==> config.mk <==
export PLATFORM = ihp-sg13g2
export DESIGN_NAME = seg7_io_ctrl
export DESIGN_NICKNAME = d
export VERILOG_FILES = /design/src/rtl/seg7_io_ctrl_pkg.sv /design/src/rtl/seg7_bin2bcd.sv /design/src/rtl/seg7_io_ctrl.sv
export SDC_FILE = /design/constraint.sdc
export NUM_CORES = 1
export LEC_CHECK = 0
export ABC_AREA = 1
export BUFFER_PORTS_ARGS = -buffer_cell sg13g2_buf_2
export CELL_PAD_IN_SITES_DETAIL_PLACEMENT = 1
export CELL_PAD_IN_SITES_GLOBAL_PLACEMENT = 1
export CORE_UTILIZATION = 43
export DETAILED_ROUTE_END_ITERATION = 16
export MAX_ROUTING_LAYER = Metal4
export PLACE_DENSITY = 0.8
export SYNTH_ARGS = -nofsm -noshare
export SYNTH_HDL_FRONTEND = slang
export SYNTH_SLANG_ARGS = --single-unit
export TNS_END_PERCENT = 20
==> constraint.sdc <==
create_clock -name clock -period 1.6 [get_ports clock]
set_input_delay 0.24 -clock clock [delete_from_list [all_inputs] [get_ports clock]]
set_output_delay 0.24 -clock clock [all_outputs]
set_load 0.1 [all_outputs]
==> src/rtl/seg7_io_ctrl_pkg.sv <==
// Shared definitions for the 8-digit seven-segment controller: segment glyphs,
// conversion FSM encoding and the nibble-to-glyph lookup.
package seg7_io_ctrl_pkg;

  // Segment order {a,b,c,d,e,f,g,dp}, bit7 = a, active-high; dp is never lit
  localparam logic [7:0] SEG_0     = 8'hFC;
  localparam logic [7:0] SEG_1     = 8'h60;
  localparam logic [7:0] SEG_2     = 8'hDA;
  localparam logic [7:0] SEG_3     = 8'hF2;
  localparam logic [7:0] SEG_4     = 8'h66;
  localparam logic [7:0] SEG_5     = 8'hB6;
  localparam logic [7:0] SEG_6     = 8'hBE;
  localparam logic [7:0] SEG_7     = 8'hE0;
  localparam logic [7:0] SEG_8     = 8'hFE;
  localparam logic [7:0] SEG_9     = 8'hF6;
  localparam logic [7:0] SEG_A     = 8'hEE;
  localparam logic [7:0] SEG_B     = 8'h3E;
  localparam logic [7:0] SEG_C     = 8'h9C;
  localparam logic [7:0] SEG_D     = 8'h7A;
  localparam logic [7:0] SEG_E     = 8'h9E;
  localparam logic [7:0] SEG_F     = 8'h8E;
  localparam logic [7:0] SEG_DASH  = 8'h02;
  localparam logic [7:0] SEG_BLANK = 8'h00;

  localparam int          CONV_CYCLES = 32;
  localparam logic [31:0] DEC_LIMIT   = 32'd100_000_000;

  typedef enum logic [1:0] {
    ST_IDLE = 2'd0,
    ST_CONV = 2'd1,
    ST_DONE = 2'd2
  } conv_state_e;

  function automatic logic [7:0] seg_code(input logic [3:0] d);
    case (d)
      4'h0: return SEG_0;
      4'h1: return SEG_1;
      4'h2: return SEG_2;
      4'h3: return SEG_3;
      4'h4: return SEG_4;
      4'h5: return SEG_5;
      4'h6: return SEG_6;
      4'h7: return SEG_7;
      4'h8: return SEG_8;
      4'h9: return SEG_9;
      4'hA: return SEG_A;
      4'hB: return SEG_B;
      4'hC: return SEG_C;
      4'hD: return SEG_D;
      4'hE: return SEG_E;
      default: return SEG_F;
    endcase
  endfunction

endpackage

==> src/rtl/seg7_bin2bcd.sv <==
// Iterative shift-add-3 binary-to-BCD converter: one bit per cycle, 32 cycles,
// then a one-cycle DONE with the low eight BCD digits and an overflow flag.
module seg7_bin2bcd
  import seg7_io_ctrl_pkg::*;
(
  input  logic        clock,
  input  logic        rst_n,
  input  logic        start,
  input  logic        abort,
  input  logic [31:0] value,
  output logic        busy,
  output logic        done,
  output logic [31:0] bcd,
  output logic        overflow
);

  conv_state_e state_q, state_d;
  logic [4:0]  cnt_q;
  logic [31:0] bin_q;
  logic [31:0] bcd_q;
  logic [31:0] bcd_adj;
  logic        ovf_q;

  always_comb begin
    bcd_adj = bcd_q;
    for (int i = 0; i < 8; i++)
      if (bcd_q[4*i +: 4] >= 4'd5) bcd_adj[4*i +: 4] = bcd_q[4*i +: 4] + 4'd3;
  end

  // A fresh start always wins, so a new decimal write restarts from count 0
  always_comb begin
    state_d = state_q;
    case (state_q)
      ST_CONV: if (cnt_q == 5'(CONV_CYCLES - 1)) state_d = ST_DONE;
      default: state_d = ST_IDLE;
    endcase
    if (abort) state_d = ST_IDLE;
    if (start) state_d = ST_CONV;
  end

  always_ff @(posedge clock or negedge rst_n) begin
    if (!rst_n) begin
      state_q <= ST_IDLE;
      cnt_q   <= '0;
      bin_q   <= '0;
      bcd_q   <= '0;
      ovf_q   <= 1'b0;
    end else begin
      state_q <= state_d;
      if (start) begin
        cnt_q <= '0;
        bin_q <= value;
        bcd_q <= '0;
        ovf_q <= (value >= DEC_LIMIT);
      end else if (state_q == ST_CONV) begin
        // Digits above the eighth fall off the top; overflow covers that range
        cnt_q <= cnt_q + 5'd1;
        bcd_q <= {bcd_adj[30:0], bin_q[31]};
        bin_q <= {bin_q[30:0], 1'b0};
      end
    end
  end

  assign busy     = (state_q == ST_CONV);
  assign done     = (state_q == ST_DONE);
  assign bcd      = bcd_q;
  assign overflow = ovf_q;

endmodule

==> src/rtl/seg7_io_ctrl.sv <==
// Memory-mapped 8-digit seven-segment controller, hex or decimal display with
// multiplexed scan. Optional leading-zero blanking under SEG7_LZB_EN.
module seg7_io_ctrl
  import seg7_io_ctrl_pkg::*;
#(
  parameter int DIV_WIDTH = 17
) (
  input  logic        clock,
  input  logic        rst_n,
  input  logic        wr_en,
  input  logic [31:0] wr_data,
  input  logic        dec_mode,
  output logic [3:0]  ena_r,
  output logic [3:0]  ena_l,
  output logic [7:0]  led_r,
  output logic [7:0]  led_l,
  output logic        busy
);

  logic [31:0]          val_q;
  logic                 mode_q;
  logic                 wr_q;
  logic [7:0][3:0]      dig_q;
  logic                 dash_q;
  logic [DIV_WIDTH-1:0] div_q;
  logic [1:0]           idx_q;
  logic [2:0]           idx_l;
  logic [7:0]           blank;
  logic [7:0]           glyph_r, glyph_l;
  logic                 cv_done, cv_ovf;
  logic [31:0]          cv_bcd;

  seg7_bin2bcd u_bin2bcd (
    .clock    (clock),
    .rst_n    (rst_n),
    .start    (wr_en & dec_mode),
    .abort    (wr_en & ~dec_mode),
    .value    (wr_data),
    .busy     (busy),
    .done     (cv_done),
    .bcd      (cv_bcd),
    .overflow (cv_ovf)
  );

  // A write landing on DONE supersedes the finished result
  always_ff @(posedge clock or negedge rst_n) begin
    if (!rst_n) begin
      val_q  <= '0;
      mode_q <= 1'b0;
      wr_q   <= 1'b0;
      dig_q  <= '0;
      dash_q <= 1'b0;
    end else begin
      wr_q <= wr_en;
      if (wr_en) begin
        val_q  <= wr_data;
        mode_q <= dec_mode;
      end
      if (wr_q && !mode_q) begin
        dig_q  <= val_q;
        dash_q <= 1'b0;
      end else if (cv_done && !wr_en) begin
        dig_q  <= cv_bcd;
        dash_q <= cv_ovf;
      end
    end
  end

  always_comb begin
    blank = '0;
`ifdef SEG7_LZB_EN
    begin
      logic lead;
      lead = !dash_q;
      for (int k = 7; k >= 1; k--) begin
        lead     = lead && (dig_q[k] == 4'd0);
        blank[k] = lead;
      end
    end
`endif
  end

  always_comb begin
    idx_l   = {1'b1, idx_q};
    glyph_r = blank[idx_q] ? SEG_BLANK : seg_code(dig_q[idx_q]);
    glyph_l = blank[idx_l] ? SEG_BLANK : seg_code(dig_q[idx_l]);
    if (dash_q) begin
      glyph_r = SEG_DASH;
      glyph_l = SEG_DASH;
    end
  end

  // Outputs refresh at each divider wrap showing the current index, then step it
  always_ff @(posedge clock or negedge rst_n) begin
    if (!rst_n) begin
      div_q <= '0;
      idx_q <= '0;
      ena_r <= '0;
      ena_l <= '0;
      led_r <= '0;
      led_l <= '0;
    end else begin
      div_q <= div_q + 1'b1;
      if (&div_q) begin
        idx_q <= idx_q + 2'd1;
        ena_r <= 4'b0001 << idx_q;
        ena_l <= 4'b0001 << idx_q;
        led_r <= glyph_r;
        led_l <= glyph_l;
      end
    end
  end

endmodule

### Yosys cells after proc, flatten, opt, wreduce, memory -nomap -nowiden

Memories as Yosys holds them, arrays and structs flattened.
Index checks and enable logic that the tools add are counted.

* register bits: 178
* memory bits (read-only): 224
* input port bits: 36
* output and inout bits: 25
* memories: 2

Memory list
* (name not given): words 16, width 7, rd ports 1, clocked after memory_dff 0, write ports 0, line seg7_io_ctrl_pkg.sv:35 `case (d)`
* (name not given): words 16, width 7, rd ports 1, clocked after memory_dff 0, write ports 0, line seg7_io_ctrl_pkg.sv:35

* add/sub/neg operators: 11
* $lt $le $gt $ge: 11
* equal/unequal tests: 4
* shift-type cells: 1
* multiplexer cells: 33
* bitwise operators: 3
* reductions and logical operators: 7

Operator list (number)
* $mux 32: 6
* $mux 4: 9
* $ge 32x27->1 const B: 1
* $ge 4x3->1 const B: 8
* $mux 8: 4
* $add 4x2->4 const B: 7
* $add 17x1->17 const B: 1
* $reduce_and 17->1: 1
* $bmux 4 s2: 2
* $mux 5: 2
* $mux 2: 4
* $add 5x1->5 const B: 1
* $eq 5x5->1 const B: 1
* $lt 2x4->1 const B: 1
* $lt 3x4->1 const B: 1
* $mux 1: 4
* $ne 4x1->1 const B: 1
* $reduce_bool 2->1: 2
* $shl 1x2->4 const A: 1
* $add 3x2->3 const B: 1
* $mux 3: 1
* $add 2x1->2 const B: 1
* $and 1x1->1: 2
* $bmux 1 s2: 1
* other kinds (5): 7

### Logic depth before layout (Yosys ltp)

Gate-level depths: netlist (run 1).

* depth in word-level cells: 5
* depth in mapped cells: 14
* mapped depth without buffers: 13

### By module

Synthesis (run 1) repeated with hierarchy kept, for this count alone.

* cells, all modules: 1001
* area total of the unflattened synthesis: 15657.0 sq um

By module, submodules not included
* seg7_io_ctrl: times used 1, cells an instance 608, area each 9304.0 sq um
* seg7_bin2bcd: times used 1, cells an instance 393, area each 6353.0 sq um

### Least setup slack after synthesis (run 1)

OpenSTA, ideal clock, no wires.

* path type: register to register
* start: register div_q[0]
* end: register ena_l[0]
* library setup time: 122 ps
* data arrival time: 1587 ps
* required time: 1478 ps
* setup slack: -109 ps
* stages on the path, launching flop included: 12
* clock period less this slack: 1709 ps
* path through: dfrbpq_1 -> nand3_1 -> nor3_2 -> nand4_1 -> nor3_2 -> nand4_1 -> nor3_2 -> nand3_1 -> buf_1 -> buf_4 -> nand2_1 -> nand2_1

* cells in the longest elaborated chain, start to end: 1

Ends and longest elaborated chain
* from (decl): line seg7_io_ctrl.sv:25 `logic [DIV_WIDTH-1:0] div_q;`
* from (signal assigned): line seg7_io_ctrl.sv:103 `div_q <= div_q + 1'b1;`
* $reduce_and 17->1: line seg7_io_ctrl.sv:104 `if (&div_q) begin`
* to (signal assigned): line seg7_io_ctrl.sv:107 `ena_l <= 4'b0001 << idx_q;`
* to (decl): line seg7_io_ctrl.sv:14 `output logic [3:0] ena_l,`

No other way between the ends.
A chain may end at the register's enable or synchronous reset.

### Final worst setup path (run 1)

* start: register div_q[1]
* end: register ena_l[0]

The elaborated chain is that of the path after synthesis.

==> results.json, run 1 <==
{
  "hpwl_mm": 23.1,
  "clkSlewWorstSetupHoldPaths_ns": 0.03,
  "internal-power_mw": 10.2,
  "routabilityCongestion": 0.632,
  "yosysWarnings": 1,
  "drtPass1Iterations": 4,
  "crit_type": "flip-flop to flip-flop",
  "drtIter0Drc": 359,
  "p_per_area_mw_per_mm2": 714,
  "fin_setup_tns_ns": -0.321,
  "clock_path_buffers": 3,
  "grt_max_degree": 17,
  "utilization_pct": 52.1,
  "fin_ws_ns": -0.0709,
  "drt_wl_total_mm": 32.2,
  "dr_wl_metal4_um": 591,
  "synth_area_leaders": "dfrbpq_1 (57%), nand2_1 (8.1%), o21ai_1 (7.6%)",
  "dpl_worst_slack_ns": -0.0472,
  "clock-sinks": 176,
  "diodes": 0,
  "cpLargestDelayFamily": "simple AND/OR/NAND/NOR gates",
  "ys_seq_area_share_pct": 56.6,
  "nets": 1167,
  "yosysTopAreaCell": "dfrbpq_1",
  "grt_first_pass_wirelength_mm": 50.9,
  "wl_per_cell_um": 28.1,
  "max_freq_ghz": 0.598,
  "ant_nets": 0,
  "instances_no_fill": 1145,
  "drv_fanout": 1,
  "pwr-share-comb_pct": 11.2,
  "wl_metal3_mm": 13.6,
  "cp-end-kind": "flip-flop",
  "status": "complete, but fails checks",
  "synthesis.area_mm2": 0.0152,
  "fin_crit_sh_pct": 104,
  "synth_top_area_share_pct": 56.6,
  "area_growth_pct": 18.9,
  "cts_tree": "built",
  "cts_buffers": 49,
  "crit_path_cell_trace": "nand3_1, nor3_2, nand4_1, nor3_2, nand4_1, buf_2, nor3_2, buf_2, buf_4, nand4_1, nand2_1",
  "drt-metal2-wl_mm": 18.0,
  "yosys-top-cells-count": "dfrbpq_1 (176), nand2_1 (170), o21ai_1 (127)",
  "clockPowerShare_pct": 35.0,
  "irDropWorstVdd_uv": 8700,
  "clkLatencyLatePin_ns": 0.38,
  "tap_cells": 0,
  "slowest_delay_ns": 0.19,
  "slew_headroom_pct": 87.1,
  "vias": 7220,
  "power_switching_mw": 2.71,
  "cp.arrival_ns": 1.92,
  "fp.dieW_um": 223,
  "cap_violations": 0,
  "max_slew.worst_pin.slew_ns": 0.324,
  "violations": "max-fanout violations, negative setup slack",
  "synth_cells": 947,
  "ys_ff_latch": 176,
  "drive_above_1_share_pct": 13.9,
  "port_buffers": 58,
  "total_power_mw": 12.9,
  "routed_via_density": 6.31,
  "hold_class": "primary input to flip-flop",
  "yosysMostFrequentCell": "dfrbpq_1",
  "fin_hold_ws_ns": 0.0578,
  "placed_area_mm2": 0.0163,
  "initial_core_util_pct": 43.8,
  "cp.required_ns": 1.85,
  "sw_frac_of_total_pct": 21.0,
  "first_global_vias": 7603,
  "drc": 0,
  "ios": 61,
  "cts_root_buffer": "buf_8",
  "htreeDepth": 5,
  "synth_cell_types": 24,
  "slew_viol_final": 0,
  "final_area_mm2": 0.0181,
  "cp.buffers_inverters": 3,
  "placed_cells": 1069,
  "finalSetupViolations": 14,
  "avgSynthCellArea_um2": 16.1,
  "rsz0062_at_grt": "yes",
  "grt_usage_pct": 11.8,
  "die_h_um": 223,
  "antenna_found_initial": 0,
  "crit_slowest_cell": "dfrbpq_2",
  "period_needed_ns": 1.67,
  "worst_setup_path_start_kind": "flip-flop",
  "synth-main-ff-cell": "dfrbpq_1",
  "dieArea_mm2": 0.0498,
  "rows": 49,
  "coreArea_mm2": 0.0348,
  "crit_fanout": 6,
  "finalHoldViolCount": 0,
  "seqPwrFrac_pct": 53.8,
  "gr-total-overflow": 0,
  "fin_worst_skew_ns": 0.00629,
  "p_leak_nw": 1040
}
sequential cells by signal, summed over array words and instances (netlist names):
name and flops:
dig_q 32, u_bin2bcd.overflow 1, ena_l 4, u_bin2bcd.state_q 2, u_bin2bcd.cnt_q 5, val_q 32, u_bin2bcd.bin_q 32, led_l 7
mode_q 1, led_r 7, u_bin2bcd.bcd 32, div_q 17, dash_q 1, wr_q 1, idx_q 2
kinds of logic (layout without fill, tap and decap cells):
| group | count (synthesis) | in the layout | share of synthesized area, % |
|---|---|---|---|
| buffers and inverters | 156 | 353 | 6.36 |
| AO/OA/AOI/OAI | 233 | 233 | 14.7 |
| XOR/XNOR | 11 | 11 | 1.05 |
| multiplexers | 28 | 28 | 3.33 |
| other | 1 | 2 | 0.0476 |
| AND/OR/NAND/NOR | 342 | 342 | 17.9 |
| flip-flops | 176 | 176 | 56.6 |
path summary, 6_finish.rpt:
kind,start,endpoint,slack (ns),depth (start not counted)
worst max register to register,div_q[1],ena_l[0],-0.07,11
worst min register to register,div_q[13],div_q[13],0.28,1
worst min-delay path,wr_data[0],val_q[0],0.06,3
min in group asynchronous,rst_n,u_bin2bcd.bin_q[5],0.29,2
max in group asynchronous,rst_n,val_q[16],0.92,3
worst max-delay path,div_q[1],ena_l[0],-0.07,11
power groups by stage:
stage	Sequential [mW]	Clock, mW	Combinational (mW)
after global placement	6.98	0	1.37
final	6.95	4.53	1.45
after CTS	6.96	4.55	1.44
after global routing	7.00	4.76	1.63
after floorplan	6.90	0	0.971
after detailed placement	6.99	0	1.41
layer usage:
layer	share of wire, %	vias up	global-route usage [%]
Metal2	56	3433	22.3
Metal5	0	-	-
Metal3	42	106	12.8
Metal4	1.8	0	0.0872
Metal1	-	3681	-
tightest hold or removal path: stages:
cell     delay, ns
buf_2         0.06
inv_1         0.04
o21ai_1       0.05
area by class of cell:
cell class / instances / area [µm²]
clock inverter: 16 / 87.1
timing repair buffer: 188 / 1650
tie: 2 / 14.5
inverter: 100 / 548
fill: 2349 / 16600
sequential: 176 / 8630
clock buffer: 49 / 1500
multi-input combinational: 614 / 5690
timing repair:
| action | in CTS | in global routing |
|---|---|---|
| setup buffers | 5 | 7 |
| hold buffers | 1 | 0 |
| endpoints found under the setup margin | 5 | 24 |
| pin swaps | 1 | 9 |
| hold endpoints to repair | 1 | 0 |
| resized for setup | 4 | 21 |
cells in the final DEF, fill, tap and decap left out, types with 16 or more instances in the layout:
master	n
a21oi_1	51
a22oi_1	42
buf_1	98
buf_16	16
buf_2	77
buf_8	38
dfrbpq_1	174
inv_1	114
mux2_1	28
nand2_1	159
nand3_1	39
nand4_1	24
nor2_1	71
o21ai_1	127
(Power assumes the default switching activity.)
==> inputs of run 2 (changes only) <==
--- a/config.mk
+++ b/config.mk
@@ -9,7 +9,7 @@
 export BUFFER_PORTS_ARGS = -buffer_cell sg13g2_buf_2
 export CELL_PAD_IN_SITES_DETAIL_PLACEMENT = 1
 export CELL_PAD_IN_SITES_GLOBAL_PLACEMENT = 1
-export CORE_UTILIZATION = 43
+export CORE_UTILIZATION = 45
 export DETAILED_ROUTE_END_ITERATION = 16
 export MAX_ROUTING_LAYER = Metal4
 export PLACE_DENSITY = 0.8
==> constraint.sdc (replaced) <==
create_clock -name clock -period 1.76 [get_ports clock]
set_input_delay 0.264 -clock clock [delete_from_list [all_inputs] [get_ports clock]]
set_output_delay 0.264 -clock clock [all_outputs]
set_load 0.1 [all_outputs]
==> results.json, run 2 (same netlist as run 1, synthesis figures left out) <==
{
  "sw_frac_of_total_pct": 20.4,
  "postCtsHoldBufs": 0,
  "slew_viol_final": 0,
  "mostFrequentLayoutCells": "dfrbpq_1 (176), nand2_1 (170), o21ai_1 (127)",
  "period_needed_ns": 1.64,
  "drive_above_1_share_pct": 11.3,
  "drc": 0,
  "antenna_found_initial": 0,
  "routed_via_density": 6.31,
  "die_h_um": 219,
  "dieArea_mm2": 0.0480,
  "irDropWorstVdd_uv": 12700,
  "internal-power_mw": 9.27,
  "cp.required_ns": 2.01,
  "clkLatencyLatePin_ns": 0.38,
  "p_leak_nw": 969,
  "hold_class": "primary input to flip-flop",
  "crit_path_cell_trace": "nor2_1, buf_1, a22oi_1, nand2b_1, nand2_1, nand2_1, o21ai_1, nor2b_1, nand4_1, nand2_1",
  "clockPowerShare_pct": 34.6,
  "grt_usage_pct": 12.1,
  "diodes": 0,
  "routabilityCongestion": 0.601,
  "worst_setup_path_start_kind": "flip-flop",
  "ios": 61,
  "cts_root_buffer": "buf_8",
  "power_switching_mw": 2.38,
  "pwr-share-comb_pct": 11.2,
  "slowest_delay_ns": 0.24,
  "clock-sinks": 176,
  "mostFrequentLayoutCell": "dfrbpq_1",
  "placed_cells": 1063,
  "slew_headroom_pct": 88.5,
  "cp.arrival_ns": 1.89,
  "port_buffers": 58,
  "vias": 7124,
  "multi_input_area_mm2": 0.00565,
  "cts_tree": "built",
  "crit_fanout": 6,
  "total_power_mw": 11.7,
  "fin_crit_sh_pct": 93.0,
  "cap_violations": 0,
  "status": "complete, but fails checks",
  "coreArea_mm2": 0.0333,
  "crit_slowest_cell": "dfrbpq_1",
  "cpMostUsedCell": "nand2_1",
  "r2r_slack_ns": 0.12,
  "drv_fanout": 1,
  "ant_nets": 0,
  "violations": "max-fanout violations",
  "fp.dieW_um": 219,
  "grt_first_pass_wirelength_mm": 49.7,
  "seqPwrFrac_pct": 54.3,
  "drtPass1Iterations": 4,
  "drt_wl_total_mm": 30.8,
  "hpwl_mm": 23.3,
  "finalHoldViolCount": 0,
  "wl_per_cell_um": 27.3,
  "max_slew.worst_pin.slew_ns": 0.287,
  "drtIter0Drc": 340,
  "rows": 48,
  "cts_buffers": 49,
  "finalSetupViolations": 0,
  "fill_cells": 2204,
  "area_growth_pct": 17.0,
  "instances_no_fill": 1129,
  "cp-end-kind": "flip-flop",
  "grt_max_degree": 17,
  "placed_area_mm2": 0.0162,
  "initial_core_util_pct": 45.8,
  "first_global_vias": 7576,
  "crit_type": "flip-flop to flip-flop",
  "max_freq_ghz": 0.611,
  "p_per_area_mw_per_mm2": 654,
  "ff_latch_area_mm2": 0.00862,
  "fin_worst_skew_ns": 0.00949,
  "utilization_pct": 53.6,
  "clkSlewWorstSetupHoldPaths_ns": 0.03,
  "htreeDepth": 5,
  "gr-total-overflow": 0,
  "fin_hold_ws_ns": 0.0980,
  "final_area_mm2": 0.0178,
  "nets": 1151,
  "tap_cells": 0,
  "clock_path_buffers": 3
}
[run 2: cell count changes in the layout (fill, tap and decap cells not counted), sizes merged]
| cell | change |
|---|---|
| dlygate4sd3 | -1 |
| buf | -15 |
[run 2: cell type report]
type                            instances  share of cell area [%]
Tie cell                                2                  0.0814
Inverter                              100                    3.06
Clock inverter                         16                   0.489
Clock buffer                           49                    8.44
Timing Repair Buffer                  172                    7.88
Sequential cell                       176                    48.4
Multi-Input combinational cell        614                    31.7
[run 2: routing by layer]
metal	part of all wire [%]	vias to the layer above	global-route usage, %	routed length (µm)
Metal1	-	3654	-	-
Metal2	55	3349	22.4	17000
Metal3	42	121	13.5	13100
Metal4	2.4	0	0	736
Metal5	0	-	-	0
[run 2: path summary, 6_finish.rpt]
| kind | startpoint | endpoint | cells past startpoint |
|---|---|---|---|
| hold / removal | wr_en | mode_q | 2 |
| min in group asynchronous | rst_n | u_bin2bcd.cnt_q[4] | 2 |
| hold reg to reg | div_q[8] | div_q[8] | 1 |
| setup reg to reg | idx_q[0] | led_r[4] | 10 |
| max in group asynchronous | rst_n | dig_q[14] | 3 |
| setup / recovery | idx_q[0] | led_r[4] | 10 |
[run 2: metrics by stage]
stage               setup TNS (ns)  setup WS (ns)
global route               -0.0752        -0.0461
detailed placement               0         0.0995
global placement                 0          0.144
floorplan                        0         0.0513
finish                           0          0.123
CTS                              0         0.0773
[run 2: timing repair]
action | 4_1_cts | 5_1_grt
gates resized for setup | 0 | 8
setup endpoints to repair | 0 | 16
setup buffers | 0 | 1
[run 2: critical path, delay by kind of cell, from the launching register on]
family | cells | cell delay [ns]
compound gates | 2 | 0.22
buf+inv | 1 | 0.13
flops | 1 | 0.24
simple gates | 7 | 0.91
[run 2: power by group through the flow]
stage                     combinational, mW  sequential, mW  clock [mW]
final                                  1.30            6.32        4.03
after global routing                   1.47            6.37        4.25
after CTS                              1.29            6.33        4.07
after detailed placement               1.27            6.37           0
after global placement                 1.23            6.35           0
after floorplan                       0.883            6.27           0
==> inputs of run 3 (changes only) <==
==> constraint.sdc (replaced) <==
create_clock -name clock -period 1.9 [get_ports clock]
set_input_delay 0.285 -clock clock [delete_from_list [all_inputs] [get_ports clock]]
set_output_delay 0.285 -clock clock [all_outputs]
set_load 0.1 [all_outputs]
==> results.json, run 3 (same netlist as run 1, synthesis figures left out) <==
{
  "crit_fanout": 8,
  "cap_violations": 0,
  "fill_cells": 2207,
  "cpLargestDelayFamily": "simple AND/OR/NAND/NOR gates",
  "ios": 61,
  "drt_wl_total_mm": 30.9,
  "fp.dieW_um": 219,
  "clkLatencyLatePin_ns": 0.38,
  "htreeDepth": 5,
  "utilization_pct": 53.7,
  "irDropWorstVdd_uv": 8130,
  "fin_hold_ws_ns": 0.106,
  "period_needed_ns": 1.76,
  "ff_latch_area_mm2": 0.00862,
  "cts_root_buffer": "buf_8",
  "vias": 7040,
  "hold_class": "primary input to flip-flop",
  "max_slew.worst_pin.slew_ns": 0.330,
  "slowest_delay_ns": 0.21,
  "instances_no_fill": 1133,
  "grt_first_pass_wirelength_mm": 49.7,
  "cts_buffers": 49,
  "placed_cells": 1064,
  "area_growth_pct": 17.3,
  "port_buffers": 58,
  "ant_nets": 0,
  "crit_slowest_cell": "dfrbpq_1",
  "mostFrequentLayoutCells": "dfrbpq_1 (176), nand2_1 (170), o21ai_1 (127)",
  "finalSetupViolations": 0,
  "finalHoldViolCount": 0,
  "mostFrequentLayoutCell": "dfrbpq_1",
  "violations": "max-fanout violations",
  "wl_per_cell_um": 27.3,
  "crit_type": "flip-flop to flip-flop",
  "initial_core_util_pct": 45.8,
  "cts_tree": "built",
  "worst_setup_path_start_kind": "flip-flop",
  "coreArea_mm2": 0.0333,
  "drtPass1Iterations": 4,
  "drtIter0Drc": 326,
  "antenna_found_initial": 0,
  "clock_path_buffers": 3,
  "hpwl_mm": 23.2,
  "die_h_um": 219,
  "cp-end-kind": "flip-flop",
  "gr-total-overflow": 0,
  "crit_path_cell_trace": "nand3_1, nor3_2, nand4_1, nor3_2, nand4_1, nor3_2, buf_1, buf_1, nand4_1, nand2_1",
  "cp.required_ns": 2.15,
  "drive_above_1_share_pct": 11.3,
  "p_leak_nw": 961,
  "dieArea_mm2": 0.0480,
  "grt_usage_pct": 12.0,
  "cp.arrival_ns": 2.02,
  "drv_fanout": 1,
  "nets": 1155,
  "routabilityCongestion": 0.604,
  "fin_worst_skew_ns": 0.00802,
  "slew_headroom_pct": 86.8,
  "postCtsHoldBufs": 0,
  "tap_cells": 0,
  "fin_crit_sh_pct": 92.9,
  "drc": 0,
  "grt_max_degree": 17,
  "clock-sinks": 176,
  "p_per_area_mw_per_mm2": 604,
  "routed_via_density": 6.21,
  "clkSlewWorstSetupHoldPaths_ns": 0.03,
  "status": "complete, but fails checks",
  "rows": 48,
  "diodes": 0,
  "cp.buffers_inverters": 2,
  "r2r_slack_ns": 0.14,
  "max_freq_ghz": 0.567,
  "slew_viol_final": 0,
  "first_global_vias": 7577,
  "multi_input_area_mm2": 0.00564
}
run 3: cell types whose count changed in the layout (fill, tap and decap cells not counted), sizes merged:
cell,previous run,this run
buf,221,225
run 3: area by class of cell:
class / count / share of cell area, %
sequential: 176 / 48.2
multi-input combinational: 614 / 31.5
clock buffer: 49 / 8.42
timing repair buffer: 176 / 8.19
inverter: 100 / 3.05
clock inverter: 16 / 0.487
tie: 2 / 0.0812
run 3: tightest hold or removal path, delay by kind of cell:
kind	cells	cell delay [ns]
compound gates	1	0.05
buf+inv	2	0.11
run 3: stage by stage:
step	worst slack, ns	area [µm²]	power (mW)	TNS (ns)
floorplan	0.191	15200	6.63	0
global placement	0.237	16200	7.02	0
detailed placement	0.109	16200	7.07	0
CTS	0.0557	17800	10.8	0
global route	-0.00159	17900	11.2	-0.00287
finish	0.135	17900	10.8	0
run 3: what timing repair did:
action                     in CTS  in global routing
setup buffers                   0                  4
setup endpoints to repair       0                 17
resized for setup               0                  1
run 3: power breakdown:
group / switching [mW] / internal (mW)
Sequential: 0.210 / 5.64
Combinational: 0.781 / 0.427
Clock: 1.21 / 2.52
run 3: layer usage:
| layer | wire length, µm | share of wire, % | GRT usage, % | vias up |
|---|---|---|---|---|
| Metal4 | 693 | 2.2 | 0.220 | 0 |
| Metal5 | 0 | 0 | - | - |
| Metal2 | 16800 | 54 | 22.1 | 3280 |
| Metal3 | 13400 | 43 | 13.5 | 104 |
| Metal1 | - | - | - | 3656 |
run 3: path summary, 6_finish.rpt:
| path | startpoint | endpoint | cells after the start |
|---|---|---|---|
| worst max-delay path | div_q[0] | led_r[7] | 10 |
| worst min-delay path | wr_data[0] | val_q[0] | 3 |
| worst max register to register | div_q[0] | led_r[7] | 10 |
| worst min register to register | div_q[13] | div_q[13] | 1 |
| max in group asynchronous | rst_n | val_q[16] | 6 |
| min in group asynchronous | rst_n | u_bin2bcd.bin_q[7] | 1 |
